==> src/rtl/ahb_write_master.sv <==
// AHB-Lite write initiator: queues local write requests in a FIFO and issues each
// as a single NONSEQ write, handling wait states, two-cycle ERROR and a wait timeout.
module ahb_write_master #(
  parameter int ADDR_WIDTH = 8,
  parameter int DATA_WIDTH = 8,
  parameter int FIFO_DEPTH = 4,
  parameter int TIMEOUT    = 16
) (
  input  logic                  hclk,
  input  logic                  hreset,
  input  logic                  req_valid,
  output logic                  req_ready,
  input  logic [ADDR_WIDTH-1:0] req_addr,
  input  logic [DATA_WIDTH-1:0] req_data,
  output logic                  hsel_x,
  output logic [ADDR_WIDTH-1:0] haddr,
  output logic [1:0]            htrans,
  output logic                  hwrite,
  output logic [DATA_WIDTH-1:0] hwdata,
  input  logic                  hready,
  input  logic                  hresp,
  output logic                  done,
  output logic                  err,
  output logic                  timeout,
  output logic                  busy,
  output logic [7:0]            err_count
);

  localparam int PTR_W  = $clog2(FIFO_DEPTH);
  localparam int CNT_W  = PTR_W + 1;
  localparam int WAIT_W = $clog2(TIMEOUT);

  localparam logic [1:0] HTRANS_IDLE   = 2'b00;
  localparam logic [1:0] HTRANS_NONSEQ = 2'b10;

  typedef enum logic [1:0] {S_IDLE, S_ADDR, S_DATA, S_ERR2} state_e;

  state_e                state_q, state_d;
  logic [PTR_W-1:0]      wr_ptr_q, wr_ptr_d, rd_ptr_q, rd_ptr_d;
  logic [CNT_W-1:0]      count_q, count_d;
  logic [DATA_WIDTH-1:0] mem_q [FIFO_DEPTH];
  logic [ADDR_WIDTH-1:0] haddr_q, haddr_d;
  logic [DATA_WIDTH-1:0] wdata_q, wdata_d, hwdata_q, hwdata_d;
  logic [ADDR_WIDTH-1:0] amem_q [FIFO_DEPTH];
  logic [1:0]            htrans_q, htrans_d;
  logic                  hwrite_q, hwrite_d, hsel_q, hsel_d;
  logic                  done_q, done_d, err_q, err_d, timeout_q, timeout_d;
  logic [7:0]            err_count_q, err_count_d;
  logic [WAIT_W-1:0]     wait_q, wait_d;
  logic                  push, pop, wait_limit;

  assign req_ready  = (count_q != CNT_W'(FIFO_DEPTH));
  assign push       = req_valid && req_ready;
  assign wait_limit = (wait_q == WAIT_W'(TIMEOUT - 1));

  // NOTE: storage is written without reset; the pointers and count alone define which entries are valid.
  always_ff @(posedge hclk) begin
    if (push) begin
      mem_q[wr_ptr_q]  <= req_data;
      amem_q[wr_ptr_q] <= req_addr;
    end
  end

  always_comb begin
    wr_ptr_d = wr_ptr_q;
    rd_ptr_d = rd_ptr_q;
    count_d  = count_q;
    if (push) wr_ptr_d = wr_ptr_q + PTR_W'(1);
    if (pop)  rd_ptr_d = rd_ptr_q + PTR_W'(1);
    if (push && !pop)      count_d = count_q + CNT_W'(1);
    else if (pop && !push) count_d = count_q - CNT_W'(1);
  end

  // NOTE: every signal written here gets a default first, so no path leaves one unassigned and no latch is inferred.
  always_comb begin
    state_d   = state_q;
    haddr_d   = haddr_q;
    wdata_d   = wdata_q;
    hwdata_d  = hwdata_q;
    htrans_d  = htrans_q;
    hwrite_d  = hwrite_q;
    hsel_d    = hsel_q;
    wait_d    = wait_q;
    done_d    = 1'b0;
    err_d     = 1'b0;
    timeout_d = 1'b0;
    pop       = 1'b0;
    unique case (state_q)
      S_IDLE: begin
        htrans_d = HTRANS_IDLE;
        hwrite_d = 1'b0;
        hsel_d   = 1'b0;
        if (count_q != '0) begin
          pop      = 1'b1;
          haddr_d  = amem_q[rd_ptr_q];
          wdata_d  = mem_q[rd_ptr_q];
          htrans_d = HTRANS_NONSEQ;
          hwrite_d = 1'b1;
          hsel_d   = 1'b1;
          state_d  = S_ADDR;
        end
      end
      S_ADDR: begin
        if (hready) begin
          hwdata_d = wdata_q;
          htrans_d = HTRANS_IDLE;
          hwrite_d = 1'b0;
          wait_d   = '0;
          state_d  = S_DATA;
        end
      end
      S_DATA: begin
        if (hready) begin
          // hready high with ERROR is a protocol violation and is still reported as err.
          if (hresp) err_d = 1'b1;
          else       done_d = 1'b1;
          hsel_d  = 1'b0;
          state_d = S_IDLE;
        end else if (wait_limit) begin
          timeout_d = 1'b1;
          hsel_d    = 1'b0;
          state_d   = S_IDLE;
        end else begin
          wait_d = wait_q + WAIT_W'(1);
          if (hresp) state_d = S_ERR2;
        end
      end
      S_ERR2: begin
        if (hready) begin
          err_d   = 1'b1;
          hsel_d  = 1'b0;
          state_d = S_IDLE;
        end else if (wait_limit) begin
          timeout_d = 1'b1;
          hsel_d    = 1'b0;
          state_d   = S_IDLE;
        end else begin
          wait_d = wait_q + WAIT_W'(1);
        end
      end
      default: state_d = S_IDLE;
    endcase
    err_count_d = err_count_q;
    if ((err_d || timeout_d) && (err_count_q != 8'hFF)) err_count_d = err_count_q + 8'd1;
  end

  // NOTE: sequential state uses non-blocking assignments so every flop samples pre-edge values.
  always_ff @(posedge hclk or posedge hreset) begin
    if (hreset) begin
      state_q     <= S_IDLE;
      wr_ptr_q    <= '0;
      rd_ptr_q    <= '0;
      count_q     <= '0;
      haddr_q     <= '0;
      wdata_q     <= '0;
      hwdata_q    <= '0;
      htrans_q    <= HTRANS_IDLE;
      hwrite_q    <= 1'b0;
      hsel_q      <= 1'b0;
      done_q      <= 1'b0;
      err_q       <= 1'b0;
      timeout_q   <= 1'b0;
      err_count_q <= '0;
      wait_q      <= '0;
    end else begin
      state_q     <= state_d;
      wr_ptr_q    <= wr_ptr_d;
      rd_ptr_q    <= rd_ptr_d;
      count_q     <= count_d;
      haddr_q     <= haddr_d;
      wdata_q     <= wdata_d;
      hwdata_q    <= hwdata_d;
      htrans_q    <= htrans_d;
      hwrite_q    <= hwrite_d;
      hsel_q      <= hsel_d;
      done_q      <= done_d;
      err_q       <= err_d;
      timeout_q   <= timeout_d;
      err_count_q <= err_count_d;
      wait_q      <= wait_d;
    end
  end

  assign hsel_x    = hsel_q;
  assign haddr     = haddr_q;
  assign htrans    = htrans_q;
  assign hwrite    = hwrite_q;
  assign hwdata    = hwdata_q;
  assign done      = done_q;
  assign err       = err_q;
  assign timeout   = timeout_q;
  assign err_count = err_count_q;
  assign busy      = (state_q != S_IDLE) || (count_q != '0);

endmodule

==> config.mk <==
export PLATFORM = ihp-sg13g2
export DESIGN_NAME = ahb_write_master
export DESIGN_NICKNAME = d
export VERILOG_FILES = /design/src/rtl/ahb_write_master.sv
export SDC_FILE = /design/constraint.sdc
export NUM_CORES = 1
export LEC_CHECK = 0
export BUFFER_PORTS_ARGS = -buffer_cell sg13g2_buf_2
export CAP_MARGIN = 10
export CORE_ASPECT_RATIO = 0.75
export CORE_UTILIZATION = 50
export DETAILED_ROUTE_END_ITERATION = 10
export PLACE_DENSITY_LB_ADDON = 0.15
export SKIP_LAST_GASP = 1
export SLEW_MARGIN = 20
export SYNTH_ARGS = -nofsm -noshare
export SYNTH_HDL_FRONTEND = slang
export SYNTH_SLANG_ARGS = --single-unit
==> constraint.sdc <==
create_clock -name hclk -period 1.5 [get_ports hclk]
set_input_delay 0.3 -clock hclk [delete_from_list [all_inputs] [get_ports hclk]]
set_output_delay 0.3 -clock hclk [all_outputs]
set_load 0.005 [all_outputs]
==> flow_metrics.env, run 1 <==
export IMPL_cts_buffers=49
export IMPL_p_total_mw=14.05
export IMPL_hold_end="done"
export IMPL_layout_min_cycle_time_ns=1.291
export IMPL_max_slew_worst_pin_slew_ns=0.3046
export IMPL_wire_per_inst_um=26.73
export IMPL_synth_flop_cell="dfrbpq_1"
export IMPL_portBuffers=52
export IMPL_syn_avg_cell_area_um2=26.22
export IMPL_grt_pass1_vias=3411
export IMPL_num_rows=30
export IMPL_hold_violations=0
export IMPL_holdPathStages=3
export IMPL_clock_skew_ns=0.005069
export IMPL_crit_fanout=7
export IMPL_netlist_area_um2=9335
export IMPL_cts_resized=0
export IMPL_crit_required_ns=1.20
export IMPL_cpMaxStageDelayCell="dfrbpq_1"
export IMPL_clk_pin_slew_ns=0.02
export IMPL_fillers=816
export IMPL_cellLeakagePower_nw=483.8
export IMPL_path_cells="nor3_1, nand2_1, buf_2"
export IMPL_relSlewSlack_pct=87.85
export IMPL_drv_cap=0
export IMPL_start_util_pct=52.29
export IMPL_drv_fanout=1
export IMPL_setup_viol=0
export IMPL_synthCells=356
export IMPL_die_y_um=153.3
export IMPL_synth_seq_cells=114
export IMPL_period_share_pct=86.05
export IMPL_finalWirelength_um=14380
export IMPL_setup_worst_path_start_class="flip-flop"
export IMPL_dr_total_vias=3100
export IMPL_layout_drive_gt1_share_pct=21.38
export IMPL_grt_max_degree=17
export IMPL_placed_cell_area_um2=10070
export IMPL_hpwl_um=10050
export IMPL_root_buffer="buf_8"
export IMPL_synth_yosys_seq_area_share_pct=59.83
export IMPL_layout_nets=547
export IMPL_min_from="hready"
export IMPL_core_area_um2=17850
export IMPL_drc_errors=0
export IMPL_final_util_pct=65.27
export IMPL_taps=0
export IMPL_place_inst=475
export IMPL_dr_wl_metal3_um=6665
export IMPL_drtAntennaViolNets=0
export IMPL_rsz0062_at_grt="false"
export IMPL_grt_util_all_layers_pct=6.768
export IMPL_vias_per_cell=5.762
export IMPL_post_place_ws_ns=0.1606
export IMPL_grt_overflow_total=0
export IMPL_yosysUniqueCellTypes=33
export IMPL_end_kind="primary output"
export IMPL_power_density_nw_per_um2=1205
export IMPL_clock_latency_ns=0.36
export IMPL_vdd_drop_max_mv=13.24
export IMPL_clock_fmax_ghz=0.7747
export IMPL_failed_checks="fanout limit"
export IMPL_reg2regPathDepth=5
export IMPL_die_area_um2=29560
export IMPL_status="finished, violations left"
export IMPL_syn_to_final_growth_pct=24.84
export IMPL_layout_setup_ws_ns=0.2092
export IMPL_mostFrequentLayoutCell="dfrbpq_1"
export IMPL_path_class="reg2out"
export IMPL_slew_viol_final=0
export IMPL_dr_pass1_iters=4
export IMPL_instances_no_fill=538
export IMPL_grt_pass1_wl_um=22850
export IMPL_wl_metal2_um=7652
export IMPL_routed_wl_metal4_um=62
export IMPL_place_congestion=0.4670
export IMPL_critPathMaxStageDelay_ns=0.24
export IMPL_hold_slack_ns=0.1278
export IMPL_antenna_cells=0
export IMPL_postCtsHoldBufs=0
export IMPL_crit_arrival_ns=0.99
export IMPL_die_width_um=192.8
export IMPL_final_setup_tns_ns=0
export IMPL_antenna_found_initial=0
export IMPL_drt_iter0_drc=134
export IMPL_final_cell_mix="dfrbpq_1 (114), mux2_1 (93), tiehi (64)"
export IMPL_htreeDepth=5
export IMPL_clkSinkCount=114
export IMPL_cts_tree="done"
export IMPL_postCtsSetupBuffers=0
export IMPL_final_area_um2=11650
export IMPL_r2r_end="mem_q[1][6]"
export IMPL_hp_class="in2reg"
export IMPL_ys_warn_count=1
export IMPL_io_pins=54
export IMPL_rrSetupSlack_ns=0.23
export IMPL_r2r_start="count_q[0]"
export IMPL_clock_path_buffers=3
==> registers in the layout, summed over array words and instances, names as in the netlist <==
name	count
amem_q	32
count_q	3
done	1
err	1
err_count	8
haddr	8
hsel_x	1
hwdata	8
hwrite	1
mem_q	32
rd_ptr_q	2
state_q	2
timeout	1
wait_q	4
wdata_q	8
wr_ptr_q	2
==> metal layers <==
layer   GRT usage, %  vias to the layer above  share of wire, %
Metal1             -                     1668                 -
Metal2         16.07                     1415                53
Metal3         11.40                       17                46
Metal4             0                        0              0.43
Metal5             0                        -                 0
==> critical path: cells and delay by family (launching register included) <==
family | cells | cell delay, ns
simple gates | 2 | 0.31
flops | 1 | 0.24
buf+inv | 1 | 0.09
==> kinds of logic after synthesis <==
logic type             after synthesis  share of synthesized area, %
AO/OA/AOI/OAI                       28                         2.992
XOR/XNOR                             8                         1.244
AND/OR/NAND/NOR                     58                         5.617
flip-flops                         114                         59.83
other                                2                        0.1555
multiplexers                       109                         24.61
buffers and inverters               37                         5.559
==> cells in the mapped netlist, types with 5 or more instances <==
master / instances / share of area [%]
dfrbpq_1: 114 / 60
mux2_1: 93 / 18
nand2b_1: 5 / 0.49
buf_1: 5 / 0.39
buf_2: 6 / 0.58
xnor2_1: 6 / 0.93
nand2_1: 14 / 1.1
mux4_1: 16 / 6.5
a21oi_1: 13 / 1.3
nor2_1: 7 / 0.54
buf_4: 6 / 0.93
inv_1: 12 / 0.70
nand3_1: 10 / 0.97
o21ai_1: 8 / 0.78
==> power by group <==
group / internal [mW] / switching (mW) / total, mW
clock network: 3.18 / 1.23 / 4.42
registers: 6.13 / 0.618 / 6.75
logic: 1.87 / 1.01 / 2.88
==> cell type report <==
class,instances,area (µm²),area share (%)
inverter,12,65.32,0.5605
timing repair buffer,81,734.8,6.305
sequential,114,5585,47.92
tie,65,471.7,4.048
clock inverter,14,76.20,0.6539
clock buffer,49,1504,12.91
multi-input combinational,203,3217,27.60
==> how the worst max path moves through the flow <==
stage | from | end | slack, ns | depth (start not counted)
2_1_floorplan | hreset | count_q[0] | 0.12 | 1
3_3_place_gp | req_valid | amem_q[1][6] | 0.15 | 6
3_5_place_dp | req_valid | amem_q[3][7] | 0.16 | 6
4_1_cts | count_q[0] | busy | 0.20 | 3
5_1_grt | count_q[0] | busy | 0.13 | 3
6_report | count_q[0] | busy | 0.21 | 3
No activity file was read; power rests on OpenSTA's default activity.
==> inputs of run 2 (changes only) <==
Settings changed: CORE_UTILIZATION 50 to 57.
==> flow_metrics.env, run 2 (synthesis gave the netlist of run 1 again) <==
export IMPL_vdd_drop_max_mv=13.27
export IMPL_clock_skew_ns=0.004265
export IMPL_place_congestion=0.4710
export IMPL_root_buffer="buf_8"
export IMPL_final_area_um2=11640
export IMPL_crit_fanout=7
export IMPL_final_util_pct=74.64
export IMPL_grt_max_degree=17
export IMPL_final_setup_tns_ns=0
export IMPL_cts_tree="done"
export IMPL_antenna_found_initial=0
export IMPL_cts_resized=0
export IMPL_syn_to_final_growth_pct=24.70
export IMPL_layout_nets=549
export IMPL_die_area_um2=26650
export IMPL_hold_end="done"
export IMPL_start_util_pct=59.85
export IMPL_drv_fanout=1
export IMPL_num_rows=28
export IMPL_setup_viol=0
export IMPL_hpwl_um=10240
export IMPL_clock_path_buffers=3
export IMPL_startpoint="count_q[0]"
export IMPL_drt_iter0_drc=94
export IMPL_cellLeakagePower_nw=356.4
export IMPL_reg2regPathDepth=5
export IMPL_period_share_pct=88.25
export IMPL_failed_checks="fanout limit"
export IMPL_path_class="reg2out"
export IMPL_power_density_nw_per_um2=1203
export IMPL_rsz0062_at_grt="false"
export IMPL_die_width_um=182.8
export IMPL_clock_fmax_ghz=0.7554
export IMPL_grt_pass1_wl_um=23100
export IMPL_drtAntennaViolNets=0
export IMPL_core_area_um2=15600
export IMPL_rrSetupSlack_ns=0.24
export IMPL_reg_top3="amem_q: 32 flops, mem_q: 32 flops"
export IMPL_clock_latency_ns=0.36
export IMPL_final_cell_mix="dfrbpq_1 (114), mux2_1 (93), tiehi (64)"
export IMPL_crit_arrival_ns=1.02
export IMPL_grt_pass1_vias=3471
export IMPL_postCtsSetupBuffers=0
export IMPL_wire_per_inst_um=26.62
export IMPL_end_kind="primary output"
export IMPL_portBuffers=52
export IMPL_holdPathStages=3
export IMPL_grt_util_all_layers_pct=7.665
export IMPL_hold_violations=0
export IMPL_r2r_start="state_q[0]"
export IMPL_layout_drive_gt1_share_pct=20.93
export IMPL_placed_cell_area_um2=10060
export IMPL_clkSinkCount=114
export IMPL_finalWirelength_um=14380
export IMPL_vias_per_cell=5.800
export IMPL_drv_cap=0
export IMPL_relSlewSlack_pct=90.08
export IMPL_min_from="hready"
export IMPL_dr_pass1_iters=4
export IMPL_r2r_end="rd_ptr_q[1]"
export IMPL_taps=0
export IMPL_cts_buffers=49
export IMPL_antenna_cells=0
export IMPL_status="finished, violations left"
export IMPL_max_slew_worst_pin_slew_ns=0.2488
export IMPL_setup_worst_path_start_class="flip-flop"
export IMPL_layout_min_cycle_time_ns=1.324
export IMPL_dr_total_vias=3132
export IMPL_htreeDepth=5
export IMPL_drc_errors=0
export IMPL_grt_overflow_total=0
export IMPL_slew_viol_final=0
export IMPL_postCtsHoldBufs=0
export IMPL_crit_required_ns=1.20
export IMPL_die_y_um=145.8
export IMPL_mostFrequentLayoutCell="dfrbpq_1"
export IMPL_clk_pin_slew_ns=0.02
export IMPL_hp_class="in2reg"
export IMPL_io_pins=54
## run 2: cell count changes in the layout (fill, tap and decap cells not counted), sizes merged
cell	previous run	this run
buf	130	132
## run 2: per-stage QoR
step	setup WS, ns	std cells	hold slack, ns	power, mW
2_1_floorplan	0.1176	419	0.2801	9.043
3_3_place_gp	0.2526	477	0.2978	9.564
3_5_place_dp	0.2206	477	0.3023	9.655
4_1_cts	0.1528	540	0.1326	14.07
5_1_grt	0.06638	540	0.1340	14.62
6_report	0.1762	540	0.1485	14.01
## run 2: layout make-up
cell class / count / area (µm²)
clock inverter: 14 / 76.20
fill: 581 / 3955
clock buffer: 49 / 1504
inverter: 12 / 65.32
timing repair buffer: 83 / 722.1
tie: 65 / 471.7
multi-input combinational: 203 / 3217
sequential: 114 / 5585
## run 2: how the worst max path moves through the flow
| stage | end | slack (ns) | cells past startpoint |
|---|---|---|---|
| 6_report | busy | 0.18 | 3 |
| 5_1_grt | busy | 0.07 | 3 |
| 4_1_cts | busy | 0.15 | 3 |
| 3_5_place_dp | mem_q[0][5] | 0.22 | 6 |
| 3_3_place_gp | mem_q[0][2] | 0.25 | 6 |
| 2_1_floorplan | count_q[0] | 0.12 | 1 |
## run 2: metal layers
metal	track usage (%)	wire, µm	vias to the layer above
Metal1	-	-	1665
Metal2	18.41	7471	1445
Metal3	12.82	6784	22
Metal4	0	120	0
Metal5	0	0	-
## run 2: worst max-delay path, cell delays in order, from the launching register on
cell and delay, ns:
dfrbpq_1 0.24, nor3_1 0.23, nand2_1 0.10, buf_2 0.10
## run 2: report_power, final
part / internal, mW / switching [mW]
clock network: 3.18 / 1.22
registers: 6.13 / 0.637
logic: 1.84 / 0.999
total: 11.2 / 2.85
==> inputs of run 3 (changes only) <==
--- a/config.mk
+++ b/config.mk
@@ -9,5 +9,5 @@
 export CAP_MARGIN = 10
 export CORE_ASPECT_RATIO = 0.75
-export CORE_UTILIZATION = 57
+export CORE_UTILIZATION = 58
 export DETAILED_ROUTE_END_ITERATION = 10
 export PLACE_DENSITY_LB_ADDON = 0.15
==> constraint.sdc (replaced) <==
create_clock -name hclk -period 1.5 [get_ports hclk]
set_input_delay 0.15 -clock hclk [delete_from_list [all_inputs] [get_ports hclk]]
set_output_delay 0.15 -clock hclk [all_outputs]
set_load 0.005 [all_outputs]
==> flow_metrics.env, run 3 (synthesis gave the netlist of run 1 again) <==
export IMPL_root_buffer="buf_8"
export IMPL_portBuffers=52
export IMPL_crit_required_ns=1.73
export IMPL_slew_viol_final=0
export IMPL_mostFrequentLayoutCell="dfrbpq_1"
export IMPL_final_cell_mix="dfrbpq_1 (114), mux2_1 (93), tiehi (64)"
export IMPL_die_width_um=181.5
export IMPL_reg_top3="amem_q: 32 flops, mem_q: 32 flops"
export IMPL_layout_min_cycle_time_ns=1.322
export IMPL_power_density_nw_per_um2=1179
export IMPL_cellLeakagePower_nw=335.0
export IMPL_startpoint="count_q[0]"
export IMPL_wire_per_inst_um=25.44
export IMPL_hold_violations=0
export IMPL_finalWirelength_um=14170
export IMPL_setup_viol=0
export IMPL_crit_fanout=7
export IMPL_max_slew_worst_pin_slew_ns=0.3297
export IMPL_dr_total_vias=3142
export IMPL_grt_pass1_vias=3458
export IMPL_antenna_found_initial=0
export IMPL_clock_fmax_ghz=0.7565
export IMPL_place_inst=478
export IMPL_fillers=545
export IMPL_clock_skew_ns=0.008852
export IMPL_grt_pass1_wl_um=22720
export IMPL_post_place_ws_ns=0.1298
export IMPL_die_area_um2=26290
export IMPL_num_rows=28
export IMPL_htreeDepth=5
export IMPL_syn_to_final_growth_pct=27.62
export IMPL_vdd_drop_max_mv=10.92
export IMPL_drt_iter0_drc=135
export IMPL_rsz0062_at_grt="false"
export IMPL_p_total_mw=14.04
export IMPL_dr_wl_metal3_um=6605
export IMPL_clock_latency_ns=0.36
export IMPL_relSlewSlack_pct=86.85
export IMPL_path_class="reg2reg"
export IMPL_cts_tree="done"
export IMPL_layout_nets=566
export IMPL_placed_cell_area_um2=10070
export IMPL_status="finished, violations left"
export IMPL_drv_fanout=1
export IMPL_hp_class="in2reg"
export IMPL_drv_cap=0
export IMPL_clk_pin_slew_ns=0.02
export IMPL_end_kind="flip-flop"
export IMPL_clkSinkCount=114
export IMPL_routed_wl_metal4_um=209
export IMPL_hpwl_um=9946
export IMPL_period_share_pct=88.12
export IMPL_core_area_um2=15440
export IMPL_reg2regPathDepth=5
export IMPL_start_util_pct=60.44
export IMPL_taps=0
export IMPL_layout_setup_ws_ns=0.1782
export IMPL_wl_metal2_um=7353
export IMPL_dr_pass1_iters=4
export IMPL_clock_path_buffers=3
export IMPL_drc_errors=0
export IMPL_grt_max_degree=17
export IMPL_io_pins=54
export IMPL_instances_no_fill=557
export IMPL_drtAntennaViolNets=0
export IMPL_endpoint="mem_q[2][4]"
export IMPL_rrSetupSlack_ns=0.18
export IMPL_place_congestion=0.4757
export IMPL_setup_worst_path_start_class="flip-flop"
export IMPL_antenna_cells=0
export IMPL_vias_per_cell=5.641
export IMPL_final_setup_tns_ns=0
export IMPL_final_area_um2=11910
export IMPL_die_y_um=144.9
export IMPL_failed_checks="fanout limit"
export IMPL_crit_arrival_ns=1.56
export IMPL_r2r_end="mem_q[2][4]"
export IMPL_grt_util_all_layers_pct=7.567
export IMPL_grt_overflow_total=0
export IMPL_cts_buffers=49
export IMPL_r2r_start="count_q[0]"
export IMPL_layout_drive_gt1_share_pct=20.29
run 3: cell types whose count changed in the layout (fill, tap and decap cells not counted), sizes merged:
cell and delta:
buf +1, dlygate4sd3 +16
run 3: final cells by class:
cell class,instances,area (µm²),area share (%)
sequential,114,5585,46.88
tie,65,471.7,3.960
multi-input combinational,203,3217,27.00
inverter,12,65.32,0.5483
clock buffer,49,1504,12.63
clock inverter,14,76.20,0.6397
timing repair buffer,100,994.3,8.346
run 3: how the worst min path moves through the flow:
stage                             end  cells after the start        start
final                     mem_q[1][3]                      2  req_data[3]
after CTS                 mem_q[3][4]                      2  req_data[4]
after global placement    wr_ptr_q[1]                      1  wr_ptr_q[1]
after floorplan                  done                      2        hresp
after detailed placement       hsel_x                      1       hsel_x
after global routing      mem_q[1][3]                      2  req_data[3]
run 3: stage by stage:
stage | utilization, % | hold slack (ns)
final | 77.14 | 0.02072
after global routing | 77.14 | 0.01290
after CTS | 76.50 | 0.0007382
after detailed placement | 65.21 | 0.3045
after global placement | 65.21 | 0.2938
after floorplan | - | 0.2781
run 3: routing by layer:
metal | track usage, % | up-vias | part of all wire, %
Metal1 | - | 1698 | -
Metal2 | 18.09 | 1406 | 52
Metal3 | 12.61 | 36 | 47
Metal4 | 0.1710 | 2 | 1.5
Metal5 | 0 | - | 0.014
run 3: power breakdown:
group | internal (mW) | switching [mW] | total (mW)
clock | 3.18 | 1.22 | 4.40
sequential | 6.13 | 0.626 | 6.76
combinational | 1.88 | 1.01 | 2.89
run 3: critical path, cell delays in order, from the launching register on:
cell	delay (ns)
dfrbpq_1	0.26
nor2_2	0.09
a21oi_2	0.17
nand3_1	0.34
buf_2	0.20
mux2_1	0.14
run 3: repair_timing:
item | CTS | global route
hold buffers | 10 | 6
setup buffers | 0 | 0
resized for setup | 0 | 1
setup endpoints to repair | 0 | 2
endpoints found under the hold margin | 15 | 18
